`src/rtl/definitions_pkg.sv`:
```
// Shared definitions for the traffic_lights command interface.
//   command_e        : command codes understood by traffic_lights (cmd_type_i)
//   req_kind_e       : high-level request kinds accepted by traffic_lights_cmd_gen
//   TIMES_BURST_LEN  : number of commands in a REQ_TIMES burst
//   times_slot_cmd() : command issued in a given slot of a REQ_TIMES burst
package definitions_pkg;

  typedef enum logic [2:0] {
    SET_OFF    = 3'd0,
    SET_ON     = 3'd1,
    SET_MANUAL = 3'd2,
    SET_RED    = 3'd3,
    SET_YELLOW = 3'd4,
    SET_GREEN  = 3'd5
  } command_e;

  typedef enum logic [1:0] {
    REQ_TIMES  = 2'd0,
    REQ_MANUAL = 2'd1,
    REQ_OFF    = 2'd2
  } req_kind_e;

  localparam int unsigned TIMES_BURST_LEN = 5;

  // Programming sequence: park the controller in manual mode, load the three
  // times, then hand control back to the automatic sequencer.
  function automatic command_e times_slot_cmd(input logic [2:0] slot);
    command_e cmd;
    case (slot)
      3'd0:    cmd = SET_MANUAL;
      3'd1:    cmd = SET_RED;
      3'd2:    cmd = SET_YELLOW;
      3'd3:    cmd = SET_GREEN;
      default: cmd = SET_ON;
    endcase
    return cmd;
  endfunction

endpackage

```
`src/rtl/traffic_lights_cmd_gen.sv`:
```
// traffic_lights_cmd_gen
// Transmit side of the traffic_lights command interface. Accepts one
// high-level request at a time over valid/ready and expands it into the
// command burst traffic_lights expects, one command per slot, with
// CMD_GAP_CYCLES idle cycles between commands.
//
// Ports
//   clk_2k_i        in   2 kHz clock
//   srst_i          in   synchronous reset, active-high
//   req_valid_i     in   request valid
//   req_ready_o     out  request ready (IDLE and not in reset)
//   req_kind_i      in   req_kind_e
//   req_red_ms_i    in   red time in ms (REQ_TIMES)
//   req_yellow_ms_i in   yellow time in ms (REQ_TIMES)
//   req_green_ms_i  in   green time in ms (REQ_TIMES)
//   req_err_o       out  one-cycle pulse: accepted request was illegal, dropped
//   busy_o          out  burst in progress
//   cmd_valid_o     out  command valid
//   cmd_type_o      out  command_e
//   cmd_data_o      out  command data in ms (times only, else 0)
module traffic_lights_cmd_gen
  import definitions_pkg::*;
#(
  parameter int unsigned CMD_GAP_CYCLES = 0,
  parameter int unsigned MAX_TIME_MS    = 1000
) (
  input  logic                         clk_2k_i,
  input  logic                         srst_i,
  input  logic                         req_valid_i,
  output logic                         req_ready_o,
  input  logic [1:0]                   req_kind_i,
  input  logic [15:0]                  req_red_ms_i,
  input  logic [15:0]                  req_yellow_ms_i,
  input  logic [15:0]                  req_green_ms_i,
  output logic                         req_err_o,
  output logic                         busy_o,
  output logic                         cmd_valid_o,
  output logic [$bits(command_e)-1:0]  cmd_type_o,
  output logic [15:0]                  cmd_data_o
);

  localparam int unsigned GAP_W =
    (CMD_GAP_CYCLES == 0) ? 1 : $clog2(CMD_GAP_CYCLES + 1);
  localparam logic [GAP_W-1:0] GAP_LAST =
    (CMD_GAP_CYCLES == 0) ? '0 : GAP_W'(CMD_GAP_CYCLES - 1);
  localparam logic [15:0] MAX_TIME        = 16'(MAX_TIME_MS);
  localparam logic [2:0]  TIMES_LAST_SLOT = 3'(TIMES_BURST_LEN - 1);

  generate
    if (MAX_TIME_MS > 32'h0000_FFFF) begin : g_max_time_check
      $error("MAX_TIME_MS must fit in the 16-bit command data field");
    end
  endgenerate

  typedef enum logic [1:0] {
    ST_IDLE = 2'd0,
    ST_SEND = 2'd1,
    ST_GAP  = 2'd2,
    ST_ERR  = 2'd3
  } state_e;

  state_e           state_reg,     state_next;
  logic [1:0]       kind_reg,      kind_next;
  logic [15:0]      red_reg,       red_next;
  logic [15:0]      yellow_reg,    yellow_next;
  logic [15:0]      green_reg,     green_next;
  logic [2:0]       slot_reg,      slot_next;
  logic [GAP_W-1:0] gap_cnt_reg,   gap_cnt_next;
  logic             cmd_valid_reg, cmd_valid_next;
  command_e         cmd_type_reg,  cmd_type_next;
  logic [15:0]      cmd_data_reg,  cmd_data_next;
  logic             err_reg,       err_next;

  logic             req_legal;
  logic [2:0]       last_slot;

  function automatic logic time_ok(input logic [15:0] t);
    return (t != 16'd0) && (t <= MAX_TIME);
  endfunction

  function automatic command_e slot_cmd(input logic [1:0] kind, input logic [2:0] slot);
    command_e cmd;
    case (kind)
      REQ_MANUAL: cmd = SET_MANUAL;
      REQ_OFF:    cmd = SET_OFF;
      default:    cmd = times_slot_cmd(slot);
    endcase
    return cmd;
  endfunction

  // Legality is judged on the live inputs because it is only consulted on
  // the accepting edge, when those inputs are the ones being registered.
  always_comb begin
    req_legal = 1'b0;
    case (req_kind_i)
      REQ_TIMES:  req_legal = time_ok(req_red_ms_i) && time_ok(req_yellow_ms_i)
                              && time_ok(req_green_ms_i);
      REQ_MANUAL: req_legal = 1'b1;
      REQ_OFF:    req_legal = 1'b1;
      default:    req_legal = 1'b0;
    endcase
  end

  assign last_slot = (kind_reg == REQ_TIMES) ? TIMES_LAST_SLOT : 3'd0;

  always_comb begin
    state_next     = state_reg;
    kind_next      = kind_reg;
    red_next       = red_reg;
    yellow_next    = yellow_reg;
    green_next     = green_reg;
    slot_next      = slot_reg;
    gap_cnt_next   = gap_cnt_reg;
    cmd_valid_next = 1'b0;
    cmd_type_next  = cmd_type_reg;
    cmd_data_next  = cmd_data_reg;
    err_next       = 1'b0;

    case (state_reg)
      ST_IDLE: begin
        if (req_valid_i) begin
          kind_next    = req_kind_i;
          red_next     = req_red_ms_i;
          yellow_next  = req_yellow_ms_i;
          green_next   = req_green_ms_i;
          slot_next    = 3'd0;
          gap_cnt_next = '0;
          if (req_legal) begin
            state_next = ST_SEND;
          end else begin
            state_next = ST_ERR;
            err_next   = 1'b1;
          end
        end
      end
      ST_SEND: begin
        if (slot_reg == last_slot) begin
          state_next = ST_IDLE;
        end else begin
          // Slot advances when leaving SEND so the next SEND entry already
          // sees the slot it must emit.
          slot_next = slot_reg + 3'd1;
          if (CMD_GAP_CYCLES == 0) begin
            state_next = ST_SEND;
          end else begin
            state_next   = ST_GAP;
            gap_cnt_next = '0;
          end
        end
      end
      ST_GAP: begin
        if (gap_cnt_reg == GAP_LAST) begin
          state_next = ST_SEND;
        end else begin
          gap_cnt_next = gap_cnt_reg + 1'b1;
        end
      end
      ST_ERR: begin
        state_next = ST_IDLE;
      end
      default: begin
        state_next = ST_IDLE;
      end
    endcase

    // Command outputs are registered and loaded only on SEND entry, so
    // type/data hold steady through gap and idle cycles.
    if (state_next == ST_SEND) begin
      cmd_valid_next = 1'b1;
      cmd_type_next  = slot_cmd(kind_next, slot_next);
      cmd_data_next  = 16'd0;
      if (kind_next == REQ_TIMES) begin
        case (slot_next)
          3'd1:    cmd_data_next = red_next;
          3'd2:    cmd_data_next = yellow_next;
          3'd3:    cmd_data_next = green_next;
          default: cmd_data_next = 16'd0;
        endcase
      end
    end
  end

  always_ff @(posedge clk_2k_i) begin
    if (srst_i) begin
      state_reg     <= ST_IDLE;
      kind_reg      <= REQ_OFF;
      red_reg       <= 16'd0;
      yellow_reg    <= 16'd0;
      green_reg     <= 16'd0;
      slot_reg      <= 3'd0;
      gap_cnt_reg   <= '0;
      cmd_valid_reg <= 1'b0;
      cmd_type_reg  <= SET_OFF;
      cmd_data_reg  <= 16'd0;
      err_reg       <= 1'b0;
    end else begin
      state_reg     <= state_next;
      kind_reg      <= kind_next;
      red_reg       <= red_next;
      yellow_reg    <= yellow_next;
      green_reg     <= green_next;
      slot_reg      <= slot_next;
      gap_cnt_reg   <= gap_cnt_next;
      cmd_valid_reg <= cmd_valid_next;
      cmd_type_reg  <= cmd_type_next;
      cmd_data_reg  <= cmd_data_next;
      err_reg       <= err_next;
    end
  end

  // Ready is gated by reset so nothing can be accepted while srst_i is high.
  assign req_ready_o = (state_reg == ST_IDLE) && !srst_i;
  assign busy_o      = (state_reg != ST_IDLE);
  assign cmd_valid_o = cmd_valid_reg;
  assign cmd_type_o  = cmd_type_reg;
  assign cmd_data_o  = cmd_data_reg;
  assign req_err_o   = err_reg;

endmodule

```
`config.mk`:
```
export PLATFORM = asap7
export DESIGN_NAME = traffic_lights_cmd_gen
export DESIGN_NICKNAME = d
export VERILOG_FILES = /design/src/rtl/definitions_pkg.sv /design/src/rtl/traffic_lights_cmd_gen.sv
export SDC_FILE = /design/constraint.sdc
export NUM_CORES = 1
export LEC_CHECK = 0
export BUFFER_PORTS_ARGS = -buffer_cell BUFx4_ASAP7_75t_R
export CORE_MARGIN = 1
export CORE_UTILIZATION = 57
export CORNER = TC
export DETAILED_ROUTE_END_ITERATION = 16
export GPL_TIMING_DRIVEN = 0
export PLACE_DENSITY = 0.93
export SETUP_SLACK_MARGIN = 2.0
export SLEW_MARGIN = 40
export SYNTH_ARGS = -nofsm -noshare
export SYNTH_HDL_FRONTEND = slang
export SYNTH_SLANG_ARGS = --single-unit
```
`constraint.sdc`:
```
# times in ps, capacitances in fF
create_clock -name clk_2k_i -period 1060 [get_ports clk_2k_i]
set_clock_uncertainty 5 [all_clocks]
set_input_delay 265 -clock clk_2k_i [delete_from_list [all_inputs] [get_ports clk_2k_i]]
set_output_delay 265 -clock clk_2k_i [all_outputs]
set_load 5 [all_outputs]
```
`asap7_excerpts/config.mk`:
```
# From asap7/config.mk (excerpt)
# A value set with ?= is a default, which the design's own settings replace.
export DONT_USE_CELLS          = *x1p*_ASAP7* *xp*_ASAP7*
export DONT_USE_CELLS          += SDF* ICG*
export IO_PLACER_H             ?= M4
export IO_PLACER_V             ?= M5
export MIN_ROUTING_LAYER       ?= M2
export MIN_CLK_ROUTING_LAYER   ?= M4
export MAX_ROUTING_LAYER       ?= M7
```
`asap7_excerpts/tech.lef`:
```
# From asap7/lef/asap7_tech_1x_201209.lef (excerpt)
LAYER M2
  TYPE ROUTING ;
  DIRECTION HORIZONTAL ;
  WIDTH 0.018 ;
  PITCH 0.045 0.036 ;
END M2
LAYER M3
  TYPE ROUTING ;
  DIRECTION VERTICAL ;
  PITCH 0.036 ;
  WIDTH 0.018 ;
END M3
LAYER M4
  TYPE ROUTING ;
  DIRECTION HORIZONTAL ;
  PITCH 0.048 ;
  WIDTH 0.024 ;
END M4
LAYER M5
  TYPE ROUTING ;
  DIRECTION VERTICAL ;
  PITCH 0.048 ;
  WIDTH 0.024 ;
END M5
LAYER M6
  TYPE ROUTING ;
  DIRECTION HORIZONTAL ;
  PITCH 0.064 ;
  WIDTH 0.032 ;
END M6
LAYER M7
  TYPE ROUTING ;
  DIRECTION VERTICAL ;
  PITCH 0.064 ;
  WIDTH 0.032 ;
  TYPE ROUTING ;
  DIRECTION VERTICAL ;
END M7
# From asap7/lef/asap7sc7p5t_28_R_1x_220121a.lef (excerpt)
SITE asap7sc7p5t
  CLASS CORE ;
  SIZE 0.054 BY 0.270 ;
END asap7sc7p5t
```
`asap7_excerpts/setRC.tcl`:
```
# From asap7/setRC.tcl (excerpt)
# kohm/um and fF/um, for estimates until the routed wires are extracted.
set_layer_rc -layer M2 -resistance 4.62311E-02 -capacitance 1.84542E-01
set_layer_rc -layer M3 -resistance 3.63251E-02 -capacitance 1.53955E-01
set_layer_rc -layer M4 -resistance 2.03083E-02 -capacitance 1.89434E-01
set_layer_rc -layer M5 -resistance 1.93005E-02 -capacitance 1.71593E-01
set_layer_rc -layer M6 -resistance 1.18619E-02 -capacitance 1.76146E-01
set_layer_rc -layer M7 -resistance 1.25311E-02 -capacitance 1.47030E-01
set_wire_rc -signal -resistance 3.23151E-02 -capacitance 1.73323E-01
set_wire_rc -clock -resistance 5.13971E-02 -capacitance 1.44549E-01
```
`asap7_excerpts/cells.lib`:
```
/* Excerpt of the cell library that the flow read, with its values unchanged. It holds, for a
   selection of cell families, the type with the most instances after synthesis. It also covers part
   of the worst setup path after synthesis. Delay tables are given for some arcs of that path. The
   other tables are samples, cut to their first index points. Units and nominal conditions, the same
   in each file, are given once. Other cells, attributes and tables are omitted. */
/* asap7/lib/NLDM/asap7sc7p5t_AO_RVT_TT_nldm_211120.lib.gz */
library (asap7sc7p5t_AO_RVT_TT_nldm_211120) {
  delay_model : table_lookup;
  capacitive_load_unit (1,ff);
  leakage_power_unit : "1pW";
  time_unit : "1ps";
  voltage_unit : "1V";
  nom_temperature : 25;
  nom_voltage : 0.7;
  operating_conditions (PVT_0P7V_25C) {
    process : 1;
    temperature : 25;
    voltage : 0.7;
  }
  cell (AO21x1_ASAP7_75t_R) {
    area : 0.08748;
    leakage_power () {
      value : 121.333;
    }
    pin (Y) {
      direction : output;
      function : "(A1 * A2) + (B)";
    }
    pin (A1) {
      direction : input;
      capacitance : 0.556025;
    }
    pin (A2) {
      direction : input;
      capacitance : 0.57002;
    }
    pin (B) {
      direction : input;
      capacitance : 0.570737;
    }
  }
}
/* asap7/lib/NLDM/asap7sc7p5t_INVBUF_RVT_TT_nldm_220122.lib.gz */
library (asap7sc7p5t_INVBUF_RVT_TT_nldm_211120) {
  lu_table_template (delay_template_7x7_x1) {
    variable_1 : input_net_transition;
    variable_2 : total_output_net_capacitance;
  }
  cell (BUFx2_ASAP7_75t_R) {
    area : 0.0729;
    pin (Y) {
      direction : output;
      function : "A";
      timing () {
        related_pin : "A";
        timing_sense : positive_unate;
        timing_type : combinational;
        cell_rise (delay_template_7x7_x1) {
          index_1 ("5, 10, 20, 40, 80, 160, 320");
          index_2 ("1.44, 2.88, 5.76, 11.52, 23.04, 46.08, 92.16");
          values ( \
            "17.1391, 20.4947, 26.5415, 38.1179, 60.9729, 106.576, 197.685", \
            "18.9382, 22.2233, 28.3809, 39.8884, 62.7182, 108.327, 199.436", \
            "22.2077, 25.515, 31.5351, 43.0399, 65.9169, 111.526, 202.637", \
            "27.6291, 31.04, 37.1229, 48.6769, 71.4952, 117.088, 208.215", \
            "34.9755, 38.488, 44.615, 56.2311, 79.1033, 124.755, 215.846", \
            "44.65, 48.4698, 54.6971, 66.3408, 89.2373, 135.164, 226.117", \
            "56.8816, 61.3067, 67.9985, 79.7046, 102.412, 148.057, 239.265" \
          );
        }
      }
    }
    pin (A) {
      direction : input;
      capacitance : 0.534279;
    }
  }
}
/* asap7/lib/NLDM/asap7sc7p5t_OA_RVT_TT_nldm_211120.lib.gz */
library (asap7sc7p5t_OA_RVT_TT_nldm_211120) {
  power_lut_template (power_template_7x7_x1) {
    variable_1 : input_transition_time;
    variable_2 : total_output_net_capacitance;
  }
  cell (OA211x2_ASAP7_75t_R) {
    area : 0.11664;
    leakage_power () {
      value : 158.446;
    }
    pin (Y) {
      direction : output;
      function : "(A1 * B * C) + (A2 * B * C)";
      internal_power () {
        related_pin : "C";
        when : "(!A1 * A2 * B)";
        rise_power (power_template_7x7_x1) {
          index_1 ("5, 10");
          index_2 ("1.44, 2.88, 5.76");
          values ( \
            "0.182451, 0.188444, 0.196101", \
            "0.18054, 0.186668, 0.194851" \
          );
        }
      }
    }
    pin (A1) {
      direction : input;
      capacitance : 0.488092;
    }
    pin (A2) {
      direction : input;
      capacitance : 0.516908;
    }
    pin (B) {
      direction : input;
      capacitance : 0.393812;
    }
    pin (C) {
      direction : input;
      capacitance : 0.404454;
    }
  }
}
/* asap7/lib/NLDM/asap7sc7p5t_SEQ_RVT_TT_nldm_220123.lib */
library (asap7sc7p5t_SEQ_RVT_TT_nldm_220123) {
  power_lut_template (passive_power_template_7x1) {
    variable_1 : input_transition_time;
  }
  cell (DFFHQNx1_ASAP7_75t_R) {
    area : 0.2916;
    leakage_power () {
      value : 229.737;
    }
    pin (QN) {
      direction : output;
      function : "IQN";
    }
    pin (CLK) {
      direction : input;
      capacitance : 0.474736;
      internal_power () {
        when : "(!D * !QN)";
        fall_power (passive_power_template_7x1) {
          index_1 ("5, 10, 20");
          values ( \
            "0.573837, 0.570405, 0.564506" \
          );
        }
      }
    }
    pin (D) {
      direction : input;
      capacitance : 0.558822;
    }
    ff (IQN,IQNN) {
      clocked_on : "CLK";
      next_state : "!D";
    }
  }
}
/* asap7/lib/NLDM/asap7sc7p5t_SIMPLE_RVT_TT_nldm_211120.lib.gz */
library (asap7sc7p5t_SIMPLE_RVT_TT_nldm_211120) {
  lu_table_template (delay_template_7x7_x1) {
    variable_1 : input_net_transition;
    variable_2 : total_output_net_capacitance;
  }
  cell (NOR2x1_ASAP7_75t_R) {
    area : 0.08748;
    leakage_power () {
      value : 82.0628;
    }
    pin (Y) {
      direction : output;
      function : "(!A * !B)";
      timing () {
        related_pin : "A";
        timing_sense : negative_unate;
        timing_type : combinational;
        cell_fall (delay_template_7x7_x1) {
          index_1 ("5, 10, 20, 40, 80, 160, 320");
          index_2 ("0.72, 1.44, 2.88, 5.76, 11.52, 23.04, 46.08");
          values ( \
            "8.83461, 11.2902, 16.0554, 25.5098, 44.2262, 81.657, 156.35", \
            "10.4794, 12.9493, 17.715, 27.2421, 45.9406, 83.2895, 157.99", \
            "13.661, 16.4268, 21.2972, 30.6636, 49.3392, 86.7716, 161.498", \
            "18.1092, 21.9899, 28.065, 37.7846, 56.781, 93.8669, 168.34", \
            "24.4864, 29.4085, 37.7984, 50.833, 71.2877, 108.57, 182.611", \
            "33.0952, 39.8485, 51.2644, 69.1063, 96.1583, 137.733, 211.773", \
            "45.3213, 54.3711, 69.6452, 93.8672, 130.264, 186.34, 269.013" \
          );
        }
      }
    }
    pin (A) {
      direction : input;
      capacitance : 1.00136;
    }
    pin (B) {
      direction : input;
      capacitance : 1.01718;
    }
  }
}
```
Word level (Yosys, flattened, before mapping) --
Cells that the tools add are included.
Storage, ports and cells: bits in registers 77, word-level logic and storage cells 78
Operators by class: eq/ne operators 13, order comparisons 3, reduce and logical (&&, ||, !) cells 20, $add $sub $neg 2, bitwise gates (word level) 2, mux-type cells 27
Operator list (number):
- two-way mux 16 bit | 7
- less-or-equal comparator 16 x 10 -> 1 bit, second input constant | 3
- case mux 16 bit (3 select lines) | 1
- nonzero test 16 bit | 3
- case mux 3 bit (2 select lines) | 2
- case mux 3 bit (4 select lines) | 1
- two-way mux 2 bit | 5
- two-way mux 3 bit | 3
- equality test 2 x 1 -> 1 bit, second input constant | 4
- equality test 2 bit, second input constant | 4
- zero test 2 bit | 4
- case mux 2 bit (4 select lines) | 1
- equality test 3 x 2 -> 1 bit, second input constant | 2
- logical AND 1 bit | 6
- two-way mux 1 bit | 5
- case mux 1 bit (2 select lines) | 2
- nonzero test 2 bit | 2
- adder 3 x 1 -> 3 bit, second input constant | 1
- equality test 3 x 1 -> 1 bit, second input constant | 1
- equality test 3 bit | 1
- zero test 3 bit | 1
- OR reduction 3 bit | 1
- inequality test 2 bit, second input constant | 1
- inverter 1 bit | 2
- 4 further kinds | 4

Logic depth before layout (Yosys ltp) --
depth after elaboration 10, depth in mapped cells 10

Least setup slack after synthesis --
No wires, ideal clock.
path kind in2out, from input port srst_i, to output port req_ready_o, stages 3, data required time 790.0 ps, arrival time 361.7 ps, slack 428.3 ps, buffers on the path 2, cell sequence BUFx2 BUFx2 NOR2x1
On the way: cells in the longest elaborated chain, start to end 2
RTL lines:
- from (decl) | line traffic_lights_cmd_gen.sv:28 | input logic srst_i,
- zero test 1 bit | line traffic_lights_cmd_gen.sv:212 | assign req_ready_o = (state_reg == ST_IDLE) && !srst_i;
- logical AND 1 bit | line traffic_lights_cmd_gen.sv:212
- to (decl) | line traffic_lights_cmd_gen.sv:30 | output logic req_ready_o,
No other way between the ends.

Final worst setup path --
Ends and elaborated chain as after synthesis.

Cells and area after synthesis, for the excerpt's cell types --
Instances and area:
- DFFHQNx1 | number 76, total area 22.162 um^2
- NOR2x1 | number 69, total area 6.036 um^2
- OA211x2 | number 53, total area 6.182 um^2
- AO21x1 | number 38, total area 3.324 um^2
- BUFx2 | number 22, total area 1.604 um^2
- types not in the excerpt (29) | number 163, total area 15.965 um^2
- all cells | number 421, total area 55.273 um^2

Worst setup path after synthesis, arc by arc --
No wires, ideal clock.
Start of the path: path kind in2out, arrival at the input port 265.0 ps
Arc by arc:
- BUFx2 | arc A to Y, edge in and out rise to rise, slew at the input 0.0 ps, fanout 5, load 3.36 fF, cell delay 19.7 ps, output arrival 284.7 ps
- BUFx2 | arc A to Y, edge in and out rise to rise, slew at the input 18.7 ps, fanout 10, load 9.98 fF, cell delay 39.6 ps, output arrival 324.3 ps
- NOR2x1 | arc A to Y, edge in and out rise to fall, slew at the input 47.1 ps, fanout 1, load 5.00 fF, cell delay 37.4 ps, output arrival 361.7 ps
At the end point: arrival time 361.7 ps, data required time 790.0 ps, slack 428.3 ps

==> results.md <==
* Max-cap check violation count at 0
* Slowest CP cell: BUFx2
* Most area-consuming cells after synthesis: DFFHQNx1, OA211x2, NOR2x1
* GR Util All Layers at 11.0%
* Critical Path Fanout Max at 10
* Max stage delay on crit path at ~44 ps
* Clk buf depth at 2
* Unrepaired setup endpoints after global routing: no
* Iteration-0 DRC count of the detailed router at between 100 and 150
* Final hold violations at 0
* Count of hold-fix buffers inserted at cts at 0
* Fin nets at between 500 and 600
* Total CTS buffers at 9
* Reg clk slew, reported paths at ~40 ps
* Core Area at 95.0 um^2
* WL/cell at between 2 and 2.5 um
* Leakage at a little over 60 nW
* Slew Limit Headroom at between 70 and 80%
* I/O pin total at 76
* Syn_nets at between 400 and 500
* Post-synth top flop: DFFHQNx1
* Synth async-reset ratio at 0%
* Ys Warns at 1
* Post-synthesis cell area at roughly 55 um^2
* CTS tree: built
* Sum Neg Setup Slack at 0 ps
* Fin cells at ~580
* Root buffer cell: BUFx2
* Avg Cell Area, Syn at approximately 0.13 um^2
* Count leader, synth: DFFHQNx1
* Post-Place Cells at 566
* Clock Sinks at 76
* Drt total wl at 1220 um
* Max-slew violations at 0
* CP most frequent cell: BUFx2
* Final antenna-violating net count at 0
* Kind of end point of the critical path: output pin
* HPWL Detailed at about 960 um
* PortBufs at 73
* CP arrival at just under 400 ps
* List of most frequent post-synthesis cells: DFFHQNx1, NOR2x1, OA211x2
* Worst-Skew Late Latency at a little under 70 ps
* Vias/cell at between 7 and 8
* CP required at 790 ps
* Hold Slack at approximately 59 ps
* Seq/Total Area, Yosys at approximately two fifths
* Area Growth Syn to Fin at 22.6%
* Die Width at ~12 um
* Final WS setup at 404 ps
* Via count at around 4300
* Design area at 67.8 um^2
* Placed instance area at 64.8 um^2
* Unique masters post-synth at 34
* Worst vdd ir at 1800 uV
* Period utilization at 61.9%
* Final Util at 71.3%
* PD cells at between 3000 and 4000 nW/um^2
* Period minus WS final at around 660 ps
* Largest area contributor in the netlist: DFFHQNx1
* Pin count of the biggest net entering global routing at 14
* Die Y at approximately 12 um
* Die Area at between 100 and 150 um^2
* Setup Crit Path Kind: primary input to output pin
* Fraction of layout cells with a size suffix above 1 at between 30% and 40%
* Initial Util at slightly below 60%
* Post-synth top area share at around 40%
* Fmax at roughly 1.5 GHz
* Pre-CTS WS at just over 400 ps
* Startpoint Class: primary input
* Status: completed
* Number of H-tree levels at 3
* Worst-Margin Slew at slightly above 70 ps
* Total grt overflow at 0
* Total power at about 240 uW
* Num rows at 36
* Yosys reg bits at between 70 and 80
* Diodes inserted at 0
* Vias in the first global route at between 4000 and 5000
* RD Place Congestion at approximately 0.6
* DRC Markers at 0
* Cells after Synth at 421
* Final setup fails at 0
* Hold Path Class: flop to flop
* First-pass GRT wire length at between 1500 and 2000 um
* Post-CTS Setup Bufs at 0
* Worst-path cell chain: BUFx2 > BUFx2 > NOR2x1 > BUFx4
* Resized cells post-CTS at 0
* Drt pass-1 iters at 4
layout make-up:
| class | instances | area (um^2) |
|---|---|---|
| plain buffers | 31 | 2.86 |
| inverters | 33 | 1.46 |
| flip-flops and latches | 76 | 22.2 |
| fillers | 466 | 27.3 |
| clock buffers | 16 | 2.93 |
| multi-input cells | 281 | 28.8 |
| repair buffers | 73 | 7.45 |
| well taps | 72 | 2.10 |
layer usage:
layer	share of wire, %	vias up	global-route usage (%)	routed length, um
M2	34	2248	23.9	412
M3	50	314	22.6	605
M1	-	1641	-	-
M7	0	-	0	0
M4	12	56	3.58	151
M5	4.1	0	3.64	50
M6	0	0	0	0
layout by cell type, fill, tap and decap left out, drive strengths merged, types with 2 or more instances in the layout:
cell	n
INV	33
AND3	5
NAND3	2
NAND2	23
OA211	53
NOR3	4
OR3	20
AND4	2
OA21	6
OR2	6
BUF	120
AND2	7
NOR2	69
AND5	3
AOI21	5
DFFHQN	76
OR4	15
OAI22	15
AO21	39
worst paths after layout:
path              slack, ps               startpoint                           to  cells past startpoint
setup / recovery        404                   srst_i                  req_ready_o                      4
hold / removal           59  green_reg[9]$_SDFF_PP0_      green_reg[9]$_SDFF_PP0_                      2
setup reg to reg        693   slot_reg[2]$_SDFF_PP0_  cmd_data_o[13]$_SDFFE_PP0P_                      9
hold reg to reg          59  green_reg[9]$_SDFF_PP0_      green_reg[9]$_SDFF_PP0_                      2
worst max-delay path: cells and delay by family:
family / cells / cell delay (ps)
buffers and inverters: 3 / 100
and+or+nand+nor: 1 / 20
cells by family after synthesis:
group | after synthesis | share of synthesized area, %
adder cells (fa/ha/maj) | 1 | 0.237
buffers and inverters | 64 | 7.81
XOR/XNOR | 1 | 0.290
AO/OA/AOI/OAI | 122 | 24.7
AND/OR/NAND/NOR | 157 | 26.9
flip-flops | 76 | 40.1
report_power, final:
group	internal, mW	switching [mW]
combinational	0.0245	0.0306
clock	0.0553	0.0311
sequential	0.0945	0.00249
Note: power is estimated with default switching activity, not from simulation.
